### src/rtl/mem_port_arbiter_pkg.sv
// rtl/mem_port_arbiter_pkg.sv - shared types and defaults for the memory port arbiter
package mem_port_arbiter_pkg;

    localparam int ADDR_W_DEF   = 32;
    localparam int DATA_W_DEF   = 32;
    localparam int TIMEOUT_DEF  = 255;
    localparam int WAIT_W       = 8;
    localparam int STALL_CNT_W  = 32;

    typedef enum logic [1:0] {
        ST_IDLE    = 2'd0,
        ST_IF_BUSY = 2'd1,
        ST_DM_BUSY = 2'd2
    } arb_state_t;

    // True on the busy cycle that would make the wait count reach the timeout.
    function automatic logic wait_expired(input logic [WAIT_W-1:0] cnt, input int unsigned timeout);
        return cnt == WAIT_W'(timeout - 1);
    endfunction

endpackage

### src/rtl/mem_port_arbiter_perf_counter.sv
// rtl/mem_port_arbiter_perf_counter.sv - free-running wrapping event counter
module perf_counter
    import mem_port_arbiter_pkg::*;
#(
    parameter int W = STALL_CNT_W
) (
    input  logic         clk,
    input  logic         rst,
    input  logic         en_i,
    output logic [W-1:0] count_o
);

    logic [W-1:0] count_q;
    logic [W-1:0] count_d;

    always_comb begin
        count_d = count_q;
        if (en_i) begin
            count_d = count_q + W'(1);
        end
    end

    always_ff @(posedge clk) begin
        if (rst) begin
            count_q <= '0;
        end else begin
            count_q <= count_d;
        end
    end

    assign count_o = count_q;

endmodule

### src/rtl/mem_port_arbiter.sv
// rtl/mem_port_arbiter.sv - fetch/data arbiter in front of a single shared memory port
module mem_port_arbiter
    import mem_port_arbiter_pkg::*;
#(
    parameter int ADDR_W  = ADDR_W_DEF,
    parameter int DATA_W  = DATA_W_DEF,
    parameter int TIMEOUT = TIMEOUT_DEF
) (
    input  logic              clk,
    input  logic              rst,
    input  logic              if_req,
    input  logic [ADDR_W-1:0] if_addr,
    output logic [DATA_W-1:0] if_rdata,
    output logic              if_ready,
    input  logic              dm_req,
    input  logic              dm_we,
    input  logic [ADDR_W-1:0] dm_addr,
    input  logic [DATA_W-1:0] dm_wdata,
    output logic [DATA_W-1:0] dm_rdata,
    output logic              dm_ready,
    output logic              mem_req,
    output logic              mem_we,
    output logic [ADDR_W-1:0] mem_addr,
    output logic [DATA_W-1:0] mem_wdata,
    input  logic [DATA_W-1:0] mem_rdata,
    input  logic              mem_ack,
    output logic              if_stall,
    output logic              dm_stall,
    output logic              err,
    output logic [31:0]       stall_cnt
);

    arb_state_t        state_q;
    logic              mem_req_q;
    logic              mem_we_q;
    logic [ADDR_W-1:0] mem_addr_q;
    logic [DATA_W-1:0] mem_wdata_q;
    logic [DATA_W-1:0] if_rdata_q;
    logic [DATA_W-1:0] dm_rdata_q;
    logic              if_ready_q;
    logic              dm_ready_q;
    logic              err_q;
    logic [WAIT_W-1:0] wait_cnt_q;
    logic [WAIT_W-1:0] wait_cnt_d;
    logic              expired;
    logic              done;

    assign wait_cnt_d = wait_cnt_q + WAIT_W'(1);
    assign expired    = wait_expired(wait_cnt_q, TIMEOUT);
    // An ack on the expiring cycle still completes normally.
    assign done       = mem_ack | expired;

    always_ff @(posedge clk) begin
        if (rst) begin
            state_q     <= ST_IDLE;
            mem_req_q   <= 1'b0;
            mem_we_q    <= 1'b0;
            mem_addr_q  <= '0;
            mem_wdata_q <= '0;
            if_rdata_q  <= '0;
            dm_rdata_q  <= '0;
            if_ready_q  <= 1'b0;
            dm_ready_q  <= 1'b0;
            err_q       <= 1'b0;
            wait_cnt_q  <= '0;
        end else begin
            if_ready_q <= 1'b0;
            dm_ready_q <= 1'b0;
            case (state_q)
                ST_IDLE: begin
                    if (dm_req) begin
                        state_q     <= ST_DM_BUSY;
                        mem_req_q   <= 1'b1;
                        mem_we_q    <= dm_we;
                        mem_addr_q  <= dm_addr;
                        mem_wdata_q <= dm_wdata;
                        wait_cnt_q  <= '0;
                    end else if (if_req) begin
                        state_q    <= ST_IF_BUSY;
                        mem_req_q  <= 1'b1;
                        mem_we_q   <= 1'b0;
                        mem_addr_q <= if_addr;
                        wait_cnt_q <= '0;
                    end
                end
                ST_IF_BUSY: begin
                    if (done) begin
                        if_rdata_q <= mem_ack ? mem_rdata : '0;
                        if_ready_q <= 1'b1;
                        err_q      <= err_q | ~mem_ack;
                        state_q    <= ST_IDLE;
                        mem_req_q  <= 1'b0;
                        mem_we_q   <= 1'b0;
                    end else begin
                        wait_cnt_q <= wait_cnt_d;
                    end
                end
                ST_DM_BUSY: begin
                    if (done) begin
                        if (!mem_ack) begin
                            dm_rdata_q <= '0;
                        end else if (!mem_we_q) begin
                            dm_rdata_q <= mem_rdata;
                        end
                        dm_ready_q <= 1'b1;
                        err_q      <= err_q | ~mem_ack;
                        state_q    <= ST_IDLE;
                        mem_req_q  <= 1'b0;
                        mem_we_q   <= 1'b0;
                    end else begin
                        wait_cnt_q <= wait_cnt_d;
                    end
                end
                default: begin
                    state_q   <= ST_IDLE;
                    mem_req_q <= 1'b0;
                    mem_we_q  <= 1'b0;
                end
            endcase
        end
    end

    assign mem_req   = mem_req_q;
    assign mem_we    = mem_we_q;
    assign mem_addr  = mem_addr_q;
    assign mem_wdata = mem_wdata_q;
    assign if_rdata  = if_rdata_q;
    assign dm_rdata  = dm_rdata_q;
    assign if_ready  = if_ready_q;
    assign dm_ready  = dm_ready_q;
    assign err       = err_q;
    assign if_stall  = if_req & ~if_ready_q;
    assign dm_stall  = dm_req & ~dm_ready_q;

    perf_counter #(
        .W(32)
    ) u_stall_cnt (
        .clk     (clk),
        .rst     (rst),
        .en_i    (if_stall | dm_stall),
        .count_o (stall_cnt)
    );

endmodule

### config.mk
export PLATFORM = ihp-sg13g2
export DESIGN_NAME = mem_port_arbiter
export DESIGN_NICKNAME = d
export VERILOG_FILES = /design/src/rtl/mem_port_arbiter_pkg.sv /design/src/rtl/mem_port_arbiter_perf_counter.sv /design/src/rtl/mem_port_arbiter.sv
export SDC_FILE = /design/constraint.sdc
export NUM_CORES = 1
export LEC_CHECK = 0
export ABC_AREA = 0
export ABC_CLOCK_PERIOD_IN_PS = 1900
export BUFFER_PORTS_ARGS = -buffer_cell sg13g2_buf_4
export CAP_MARGIN = 20
export CORE_MARGIN = 22
export CORE_UTILIZATION = 40
export DETAILED_ROUTE_END_ITERATION = 10
export GPL_ROUTABILITY_DRIVEN = 0
export PLACE_DENSITY = 0.7
export SLEW_MARGIN = 30
export SYNTH_ARGS = -nofsm -noshare
export SYNTH_HDL_FRONTEND = slang
export SYNTH_SLANG_ARGS = --single-unit
### constraint.sdc
create_clock -name clk -period 1.9 [get_ports clk]
set_clock_uncertainty 0.2 [all_clocks]
set_input_delay 0.095 -clock clk [delete_from_list [all_inputs] [get_ports clk]]
set_output_delay 0.095 -clock clk [all_outputs]
set_load 0.02 [all_outputs]
==> results.yml, run 1 <==
synth:
  synth_top_cell_area_share_pct: 58.7
  seq_area_frac_synth_pct: 58.7
  synth_area_leaders: "dfrbpq_1 59%, a21oi_1 6.8%, nor2_1 6.7%, nand2_1 4.0%, a21o_1 3.0%"
  synth.cell_area_um2: 14600
  yosys.area.top_type: "dfrbpq_1"
  yosysMostFrequentCell: "dfrbpq_1"
  synth_ff_type: "dfrbpq_1"
  netlist_top_cells_count: "175 x dfrbpq_1, 134 x nor2_1, 109 x a21oi_1"
  ys_ff_latch: 175
  synth_area_per_cell_um2: 17.6
  netlist_instances: 830
  ys.warnings.count: 1
  synth_cell_type_count: 37
power:
  p_int_w: 0.00824
  power_frac_clock_pct: 37.3
  switchingPower_w: 0.00171
  leakagePower_nw: 977
  power_frac_comb_pct: 10.1
  p_per_area_nw_per_um2: 415
  irDropWorstVdd_mv: 5.92
  fin_total_pwr_w: 0.00995
  netSwitchingFraction_pct: 17.2
  pwr-share-seq_pct: 52.6
drt:
  post-route-drc-count: 0
  vias: 7672
  drt-total-wl_mm: 38.4
  wl_per_cell_um: 25.3
  vias_per_cell: 5.05
  drtAntennaViolNets: 0
  drt-initial-drc-count: 373
  dr.pass1.iters: 4
worst_setup_path:
  crit_fanout: 7
  slowest_stage: "nand4_1"
  start_kind: "flop"
  cp-end-kind: "flop"
  slowest_delay_ns: 0.25
  crit_arrival_ns: 1.69
  required_ns: 1.94
  crit_type: "flop to flop"
  cpMostUsedCell: "buf_1"
  worstPathCellList: "nand4_1 > or4_1 > a21o_1 > buf_1 > buf_1 > a22oi_1 > nor2_1"
  cp_top_family: "simple AND/OR/NAND/NOR gates"
  worst-path-buf-inv: 2
floorplanning:
  die_y_um: 235
  tap_cells: 0
  core-area_um2: 36000
  die_w_um: 235
  dieArea_um2: 55200
  ios: 301
  num_rows: 50
  start_util_pct: 40.5
global_routing:
  grt_max_degree: 17
  antenna_found_initial: 0
  grt.overflow.total: 0
  grt_pass1_vias: 8204
  grtUsageTotal_pct: 9.21
  grt_pass1_wl_mm: 58.1
placement:
  port-buffer-count: 300
  post_dp_cell_area_um2: 20200
  placed_cells: 1320
  hpwlAfterDp_mm: 29.4
sta:
  hold_viol: 0
  rsz0062_at_grt: "no"
  setup_viol: 0
  max_clock_freq_mhz: 608
  tns_ns: 0
  fin_crit_ns: 1.64
  hold_ws_ns: 0.0613
  slew_headroom_pct: 83.2
  slew_viol_final: 0
  post-route-period-util_pct: 86.6
  drv_fanout: 1
  tightest_slew_ns: 0.420
clock_tree:
  htreeDepth: 5
  cts_resized: 0
  numCtsBuffers: 49
  postCtsSetupBuffers: 0
  cts.path.max_buffers: 3
  cts_sinks: 175
  clock_latency_ns: 0.37
  cts_tree: "built"
  clkTransAtPathRegs_ns: 0.03
  cts_root_buffer: "buf_8"
cells_and_area:
  instances_no_fill: 1518
  drive_gt1_share_pct: 24.0
  ff_latch_area_um2: 8570
  fin_nets: 1639
  area.growth.synth_to_final_pct: 64.5
  fillers: 1668
  fin_area_um2: 24000
  diodes: 0
  multi_input_area_um2: 5390
hold_path:
  min_path_type: "input port to flop"
run:
  cap_violations: 0
outcome:
  violations: "max-fanout violations"
  status: "finished with violations"
tightest hold or removal path, delay by kind of cell:
kind	cells	cell delay, ns
AND/OR/NAND/NOR	1	0.04
buffers and inverters	2	0.46
worst paths after layout:
kind,slack [ns],depth (start not counted),endpoint,startpoint
worst max-delay path,0.26,7,dm_rdata[1],wait_cnt_q[4]
worst min-delay path,0.06,3,wait_cnt_q[0],rst
worst max register to register,0.26,7,dm_rdata[1],wait_cnt_q[4]
worst min register to register,0.09,2,mem_req,mem_req
repair_timing:
action,in CTS,in global routing
hold endpoints to repair,147,0
hold buffers,134,0
endpoints found under the setup margin,0,0
per-stage QoR:
step / worst slack (ns) / util [%]
finish: 0.256 / 66.7
floorplan: 0.300 / -
detailed placement: 0.262 / 56.2
global placement: 0.335 / 56.2
CTS: 0.249 / 66.7
global route: 0.112 / 66.7
area by class of cell:
cell class	count	area share (%)
Inverter	10	0.227
Tie cell	175	5.29
Sequential cell	175	35.7
Multi-Input combinational cell	580	22.4
Clock buffer	49	6.26
Timing Repair Buffer	514	29.7
Clock inverter	15	0.340
kinds of logic (layout without fill, tap and decap cells):
family	count (synthesis)	count (layout)	synth area share, %
xor gates and xnor gates	30	30	2.98
muxes	2	2	0.249
buffers and inverters	74	588	4.30
and+or+nand+nor	359	359	20.6
DFF	175	175	58.7
other	1	175	0.0497
AOI/OAI and AO/OA	189	189	13.1
sequential cells by signal, summed over array words and instances (netlist names):
register,flops
mem_addr,32
state_q,2
err,1
if_rdata,32
u_stall_cnt.count_o,32
dm_rdata,32
dm_ready,1
mem_req,1
wait_cnt_q,8
if_ready,1
mem_wdata,32
mem_we,1
metal layers:
layer   GRT usage [%]  wire length [µm]
Metal3           13.8             16200
Metal2           23.8             21300
Metal5              0                 0
Metal4          0.399               896
cells in the final DEF, fill, tap and decap left out, drive strengths merged:
cell type	instances
mux2	2
or2	1
nor3	13
a21o	35
o21ai	10
or4	2
buf	429
dlygate4sd3	134
nor4	6
a22oi	35
and2	39
nand4	11
or3	8
nand3b	3
xor2	14
nand3	11
and4	4
xnor2	16
nand2b	7
tiehi	175
nand2	80
dfrbpq	175
nor2b	38
inv	25
a21oi	109
nor2	135
and3	1
power by group through the flow:
stage / Sequential (W) / Combinational (W) / Clock (W)
after floorplan: 0.00534 / 0.000295 / 0
after global placement: 0.00527 / 0.000791 / 0
after detailed placement: 0.00528 / 0.000797 / 0
after CTS: 0.00523 / 0.000992 / 0.00379
after global routing: 0.00524 / 0.00109 / 0.00393
final: 0.00523 / 0.00100 / 0.00372
Note: power is estimated with default switching activity, not from simulation.
==> run 2: changes to the inputs <==
- CTS_CLUSTER_DIAMETER: default -> 100
- PLACE_DENSITY: 0.7 -> 0.69
- SYNTH_HIERARCHICAL: default -> 1
==> run 2 against run 1 <==
  * The run still ends with max-fanout violations unresolved
  * Synthesized cell count increased by 8.1%
  * Worst setup slack got worse by 0.17 ns
  * Non-clock buffer count increased by 23
  * Fmax shrank 9.4%
  * Sequential share of layout area down 1.3 points
  * Utilization down 2.5 points
  * Global-route usage grew 0.66 points
  * Largest cell class unchanged
==> results.yml, run 2 <==
synth:
  seq_area_frac_synth_pct: 54.6
  synth_cell_type_count: 35
  ys_ff_latch: 175
  synth_top_cell_area_share_pct: 54.6
  synth.cell_area_um2: 15700
  yosysMostFrequentCell: "dfrbpq_1"
  ys.warnings.count: 4
  synth_area_per_cell_um2: 17.5
  netlist_top_cells_count: "175 x dfrbpq_1, 109 x a21oi_1, 105 x nor2_1"
  synth_ff_type: "dfrbpq_1"
  netlist_instances: 897
  synth_area_leaders: "dfrbpq_1 55%, a21oi_1 6.3%, mux2_1 5.2%, nor2_1 4.9%, a22oi_1 4.6%"
  yosys.area.top_type: "dfrbpq_1"
floorplanning:
  ios: 301
  core-area_um2: 38900
  die_y_um: 242
  dieArea_um2: 58600
  num_rows: 52
  start_util_pct: 40.4
  die_w_um: 242
  tap_cells: 0
drt:
  post-route-drc-count: 0
  vias_per_cell: 5.45
  wl_per_cell_um: 27.4
  drt-total-wl_mm: 43.5
  drt-initial-drc-count: 579
  drtAntennaViolNets: 0
  dr.pass1.iters: 5
  vias: 8659
clock_tree:
  cts_root_buffer: "buf_8"
  cts_sinks: 175
  cts.path.max_buffers: 3
  clkTransAtPathRegs_ns: 0.03
  clock_latency_ns: 0.37
  postCtsSetupBuffers: 0
  cts_tree: "built"
  numCtsBuffers: 49
  htreeDepth: 5
worst_setup_path:
  crit_arrival_ns: 1.86
  cp-end-kind: "flop"
  crit_type: "input port to flop"
  required_ns: 1.94
  worst-path-buf-inv: 6
  start_kind: "input port"
  worstPathCellList: "dlygate4sd3_1 > buf_4 > buf_1 > buf_1 > buf_2 > mux2_1 > dlygate4sd3_1 > nor2_1 > nor3_1"
  slowest_stage: "dlygate4sd3_1"
  slowest_delay_ns: 0.40
  cp_top_family: "buffers and inverters"
  crit_fanout: 8
sta:
  tightest_slew_ns: 0.365
  slew_viol_final: 0
  rsz0062_at_grt: "no"
  hold_viol: 0
  tns_ns: 0
  fin_crit_ns: 1.81
  setup_viol: 0
  post-route-period-util_pct: 95.5
  drv_fanout: 1
  slew_headroom_pct: 85.4
  hold_ws_ns: 0.0712
  max_clock_freq_mhz: 551
cells_and_area:
  fin_nets: 1711
  fillers: 1889
  drive_gt1_share_pct: 23.0
  area.growth.synth_to_final_pct: 58.9
  multi_input_area_um2: 6110
  layout_common_cells: "301 x buf_4, 175 x dfrbpq_1, 175 x tiehi"
  layout_commonest_cell: "buf_4"
  instances_no_fill: 1590
  diodes: 0
  ff_latch_area_um2: 8570
placement:
  placed_cells: 1392
  hpwlAfterDp_mm: 32.2
  port-buffer-count: 300
global_routing:
  antenna_found_initial: 0
  grt_pass1_vias: 9026
  grt_pass1_wl_mm: 66.7
  grt.overflow.total: 0
  grtUsageTotal_pct: 9.86
  grt_max_degree: 17
run:
  cap_violations: 0
outcome:
  status: "finished with violations"
  violations: "max-fanout violations"
power:
  leakagePower_nw: 1090
  p_per_area_nw_per_um2: 423
  fin_total_pwr_w: 0.0106
  irDropWorstVdd_mv: 7.45
hold_path:
  min_path_type: "input port to flop"
run 2: cell types whose count changed after synthesis, moves of 16 or more:
cell     previous run  this run
nand3_1            11        74
buf_2               5        26
a22oi_1            35        66
nor2_1            134       105
a21o_1             34         2
and2_1             38         6
nor2b_1            38        11
buf_1              52        36
mux2_1              2        45
nor3_1             12        48
run 2: cells by family after synthesis:
family / after synthesis / share of synthesized area [%]
and+or+nand+nor: 374 / 20.3
AOI/OAI and AO/OA: 188 / 11.7
DFF: 175 / 54.6
buffers and inverters: 95 / 6.36
muxes: 45 / 5.20
xor gates and xnor gates: 18 / 1.67
other: 2 / 0.0925
run 2: layout make-up:
cell class,instances,share of cell area [%]
sequential,175,34.4
multi-input combinational,625,24.5
clock inverter,15,0.328
tie,175,5.09
timing repair buffer,537,29.3
clock buffer,49,6.03
inverter,14,0.306
run 2: report_power, final:
group | total [W] | switching (W) | internal, W
logic | 0.00139 | 0.000676 | 0.000713
clock network | 0.00376 | 0.00123 | 0.00252
registers | 0.00541 | 0.000109 | 0.00530
total | 0.0106 | 0.00202 | 0.00853
run 2: what timing repair did:
item	in CTS	in global routing
gates resized for setup	0	3
hold buffers	134	0
setup endpoints to repair	0	9
hold endpoints to repair	154	0
run 2: tightest hold or removal path, stage by stage:
cell and delay, ns:
dlygate4sd3_1 0.35, buf_4 0.12, nor2_1 0.04
run 2: metrics by stage:
| step | util [%] | instance area [µm²] | setup WS, ns |
|---|---|---|---|
| 2_1_floorplan | - | 17000 | 0.0674 |
| 3_3_place_gp | 54.4 | 21100 | 0.221 |
| 3_5_place_dp | 54.4 | 21100 | 0.202 |
| 4_1_cts | 64.1 | 24900 | 0.0187 |
| 5_1_grt | 64.1 | 24900 | 0.0125 |
| 6_report | 64.1 | 24900 | 0.0856 |
run 2: worst paths after layout:
kind                            startpoint                      end  slack (ns)  depth (start not counted)
worst min register to register         err                      err        0.09                          2
worst max register to register  state_q[0]             mem_wdata[9]        0.17                          7
worst min-delay path                   rst  u_stall_cnt/count_o[12]        0.07                          3
worst max-delay path                dm_req             mem_addr[11]        0.09                          9
run 2: per-layer routing:
metal / global-route usage, % / routed length [µm]
Metal5: 0 / 35
Metal4: 0.426 / 1270
Metal3: 14.4 / 18000
Metal2: 25.9 / 24200
==> run 3: changes to the inputs <==
- ABC_CLOCK_PERIOD_IN_PS: 1900 -> 1800
- CORE_ASPECT_RATIO: default -> 0.5
- clock period: 1.9 -> 1.8 ns (I/O delays scaled with it)
==> run 3 against run 2 <==
  * The flow still finishes with violations (max-fanout violations)
  * Largest power group unchanged
  * Critical path type unchanged
  * Critical path depth is the same
  * Sequential share of layout area shrank 1.3 points
  * Final cell count is 1.1% higher
  * Utilization is 3.9 points higher
  * Sequential cell count is the same
  * Via count increased by 3.2%
  * Die area grew 1.8%
  * Worst hold slack got worse by 0.039 ns
  * Clock power is 46% higher
==> results.yml, run 3 (same netlist as run 2, synthesis figures left out) <==
clock_tree:
  numCtsBuffers: 49
  cts_sinks: 175
  clock_latency_ns: 0.29
  htreeDepth: 5
  cts.path.max_buffers: 3
  clkTransAtPathRegs_ns: 0.02
  cts_root_buffer: "buf_16"
  cts_tree: "built"
worst_setup_path:
  r2r_slack_ns: 0.14
  reg2reg_to: "if_rdata[8]"
  crit_arrival_ns: 1.74
  required_ns: 1.77
  crit_type: "input port to flop"
  crit_path_start: "if_req"
  crit_fanout: 6
  start_kind: "input port"
  crit-reg2reg-launch: "wait_cnt_q[3]"
  reg2regPathDepth: 6
  endpoint: "u_stall_cnt/count_o[27]"
  cp-end-kind: "flop"
power:
  fin_total_pwr_w: 0.0127
  power_frac_clock_pct: 43.2
  leakagePower_nw: 1020
  netSwitchingFraction_pct: 18.6
  switchingPower_w: 0.00237
  irDropWorstVdd_mv: 16.4
  p_int_w: 0.0103
  p_per_area_nw_per_um2: 490
  pwr-share-seq_pct: 45.0
  power_frac_comb_pct: 11.8
sta:
  slew_headroom_pct: 87.7
  drv_fanout: 1
  post-route-period-util_pct: 98.4
  setup_viol: 0
  tightest_slew_ns: 0.308
  fin_crit_ns: 1.77
  slew_viol_final: 0
  max_clock_freq_mhz: 564
  hold_ws_ns: 0.0321
  hold_viol: 0
floorplanning:
  num_rows: 36
  core-area_um2: 38100
  die_w_um: 324
  start_util_pct: 41.2
  tap_cells: 0
  dieArea_um2: 59700
  die_y_um: 184
  ios: 301
global_routing:
  grtUsageTotal_pct: 9.82
  grt_pass1_wl_mm: 68.2
  grt_pass1_vias: 8914
  grt_max_degree: 17
  grt.overflow.total: 0
  antenna_found_initial: 0
cells_and_area:
  layout_commonest_cell: "buf_4"
  area.growth.synth_to_final_pct: 65.2
  diodes: 0
  fin_nets: 1729
  drive_gt1_share_pct: 23.8
  layout_common_cells: "304 x buf_4, 175 x dfrbpq_1, 175 x tiehi"
  instances_no_fill: 1608
drt:
  vias: 8936
  vias_per_cell: 5.56
  wl_per_cell_um: 28.4
  drt-total-wl_mm: 45.7
  dr.pass1.iters: 5
  drtAntennaViolNets: 0
  post-route-drc-count: 0
  drt-initial-drc-count: 510
outcome:
  violations: "max-fanout violations"
  status: "finished with violations"
hold_path:
  min_path_type: "input port to flop"
run:
  cap_violations: 0
placement:
  port-buffer-count: 300
  placed_cells: 1397
  hpwlAfterDp_mm: 34.0
-- run 3: cell count changes in the layout (fill, tap and decap cells not counted), sizes merged --
cell	previous run	this run
buf	452	467
dlygate4sd3	134	137
-- run 3: layout make-up --
class	instances	area (µm²)
Clock buffer	49	2220
Clock inverter	15	81.6
Fill cell	1721	12200
Inverter	14	76.2
Multi-Input combinational cell	625	6140
Sequential cell	175	8570
Tie cell	175	1270
Timing Repair Buffer	555	7570
-- run 3: worst min path at each step --
| stage | from | endpoint | slack (ns) | cells after the start |
|---|---|---|---|---|
| 4_1_cts | dm_req | wait_cnt_q[3] | 0.005 | 5 |
| 6_report | dm_req | mem_wdata[26] | 0.03 | 5 |
| 5_1_grt | dm_req | wait_cnt_q[3] | 0.06 | 5 |
| 3_3_place_gp | dm_wdata[3] | mem_wdata[3] | 0.06 | 3 |
| 3_5_place_dp | dm_wdata[13] | mem_wdata[13] | 0.06 | 3 |
| 2_1_floorplan | dm_wdata[0] | mem_wdata[0] | -0.004 | 2 |
-- run 3: stage by stage --
| step | util (%) | cell area [µm²] | setup slack (ns) | TNS (ns) |
|---|---|---|---|---|
| after floorplan | - | 17000 | 0.0202 | 0 |
| after global placement | 55.9 | 21300 | 0.171 | 0 |
| after detailed placement | 55.9 | 21300 | 0.128 | 0 |
| after CTS | 67.8 | 25800 | 0.0241 | 0 |
| after global routing | 68.1 | 25900 | -0.0185 | -0.0185 |
| final | 68.1 | 25900 | 0.0280 | 0 |
-- run 3: routing by layer --
| layer | GRT usage [%] | wire (µm) | up-vias | part of all wire [%] |
|---|---|---|---|---|
| Metal5 | 0 | 0 | - | 0 |
| Metal2 | 29.5 | 28900 | 4115 | 63 |
| Metal1 | - | - | 4538 | - |
| Metal3 | 11.3 | 14600 | 283 | 32 |
| Metal4 | 0.834 | 2250 | 0 | 4.9 |
-- run 3: power by group through the flow --
stage          registers [W]  clock network [W]  logic, W
6_report             0.00572            0.00550   0.00150
4_1_cts              0.00572            0.00553   0.00148
5_1_grt              0.00574            0.00572   0.00162
2_1_floorplan        0.00586                  0  0.000482
3_3_place_gp         0.00574                  0   0.00124
3_5_place_dp         0.00575                  0   0.00126
-- run 3: what timing repair did --
action	4_1_cts	5_1_grt
setup buffers	0	10
hold endpoints to repair	140	0
endpoints found under the setup margin	0	13
gates resized for setup	0	5
hold buffers	137	0
-- run 3: critical path: stages --
cell           delay, ns
dlygate4sd3_1       0.36
buf_4               0.10
nor2b_1             0.13
or2_1               0.16
and4_2              0.24
nand4_1             0.19
buf_2               0.15
nor3_1              0.14
mux2_1              0.19
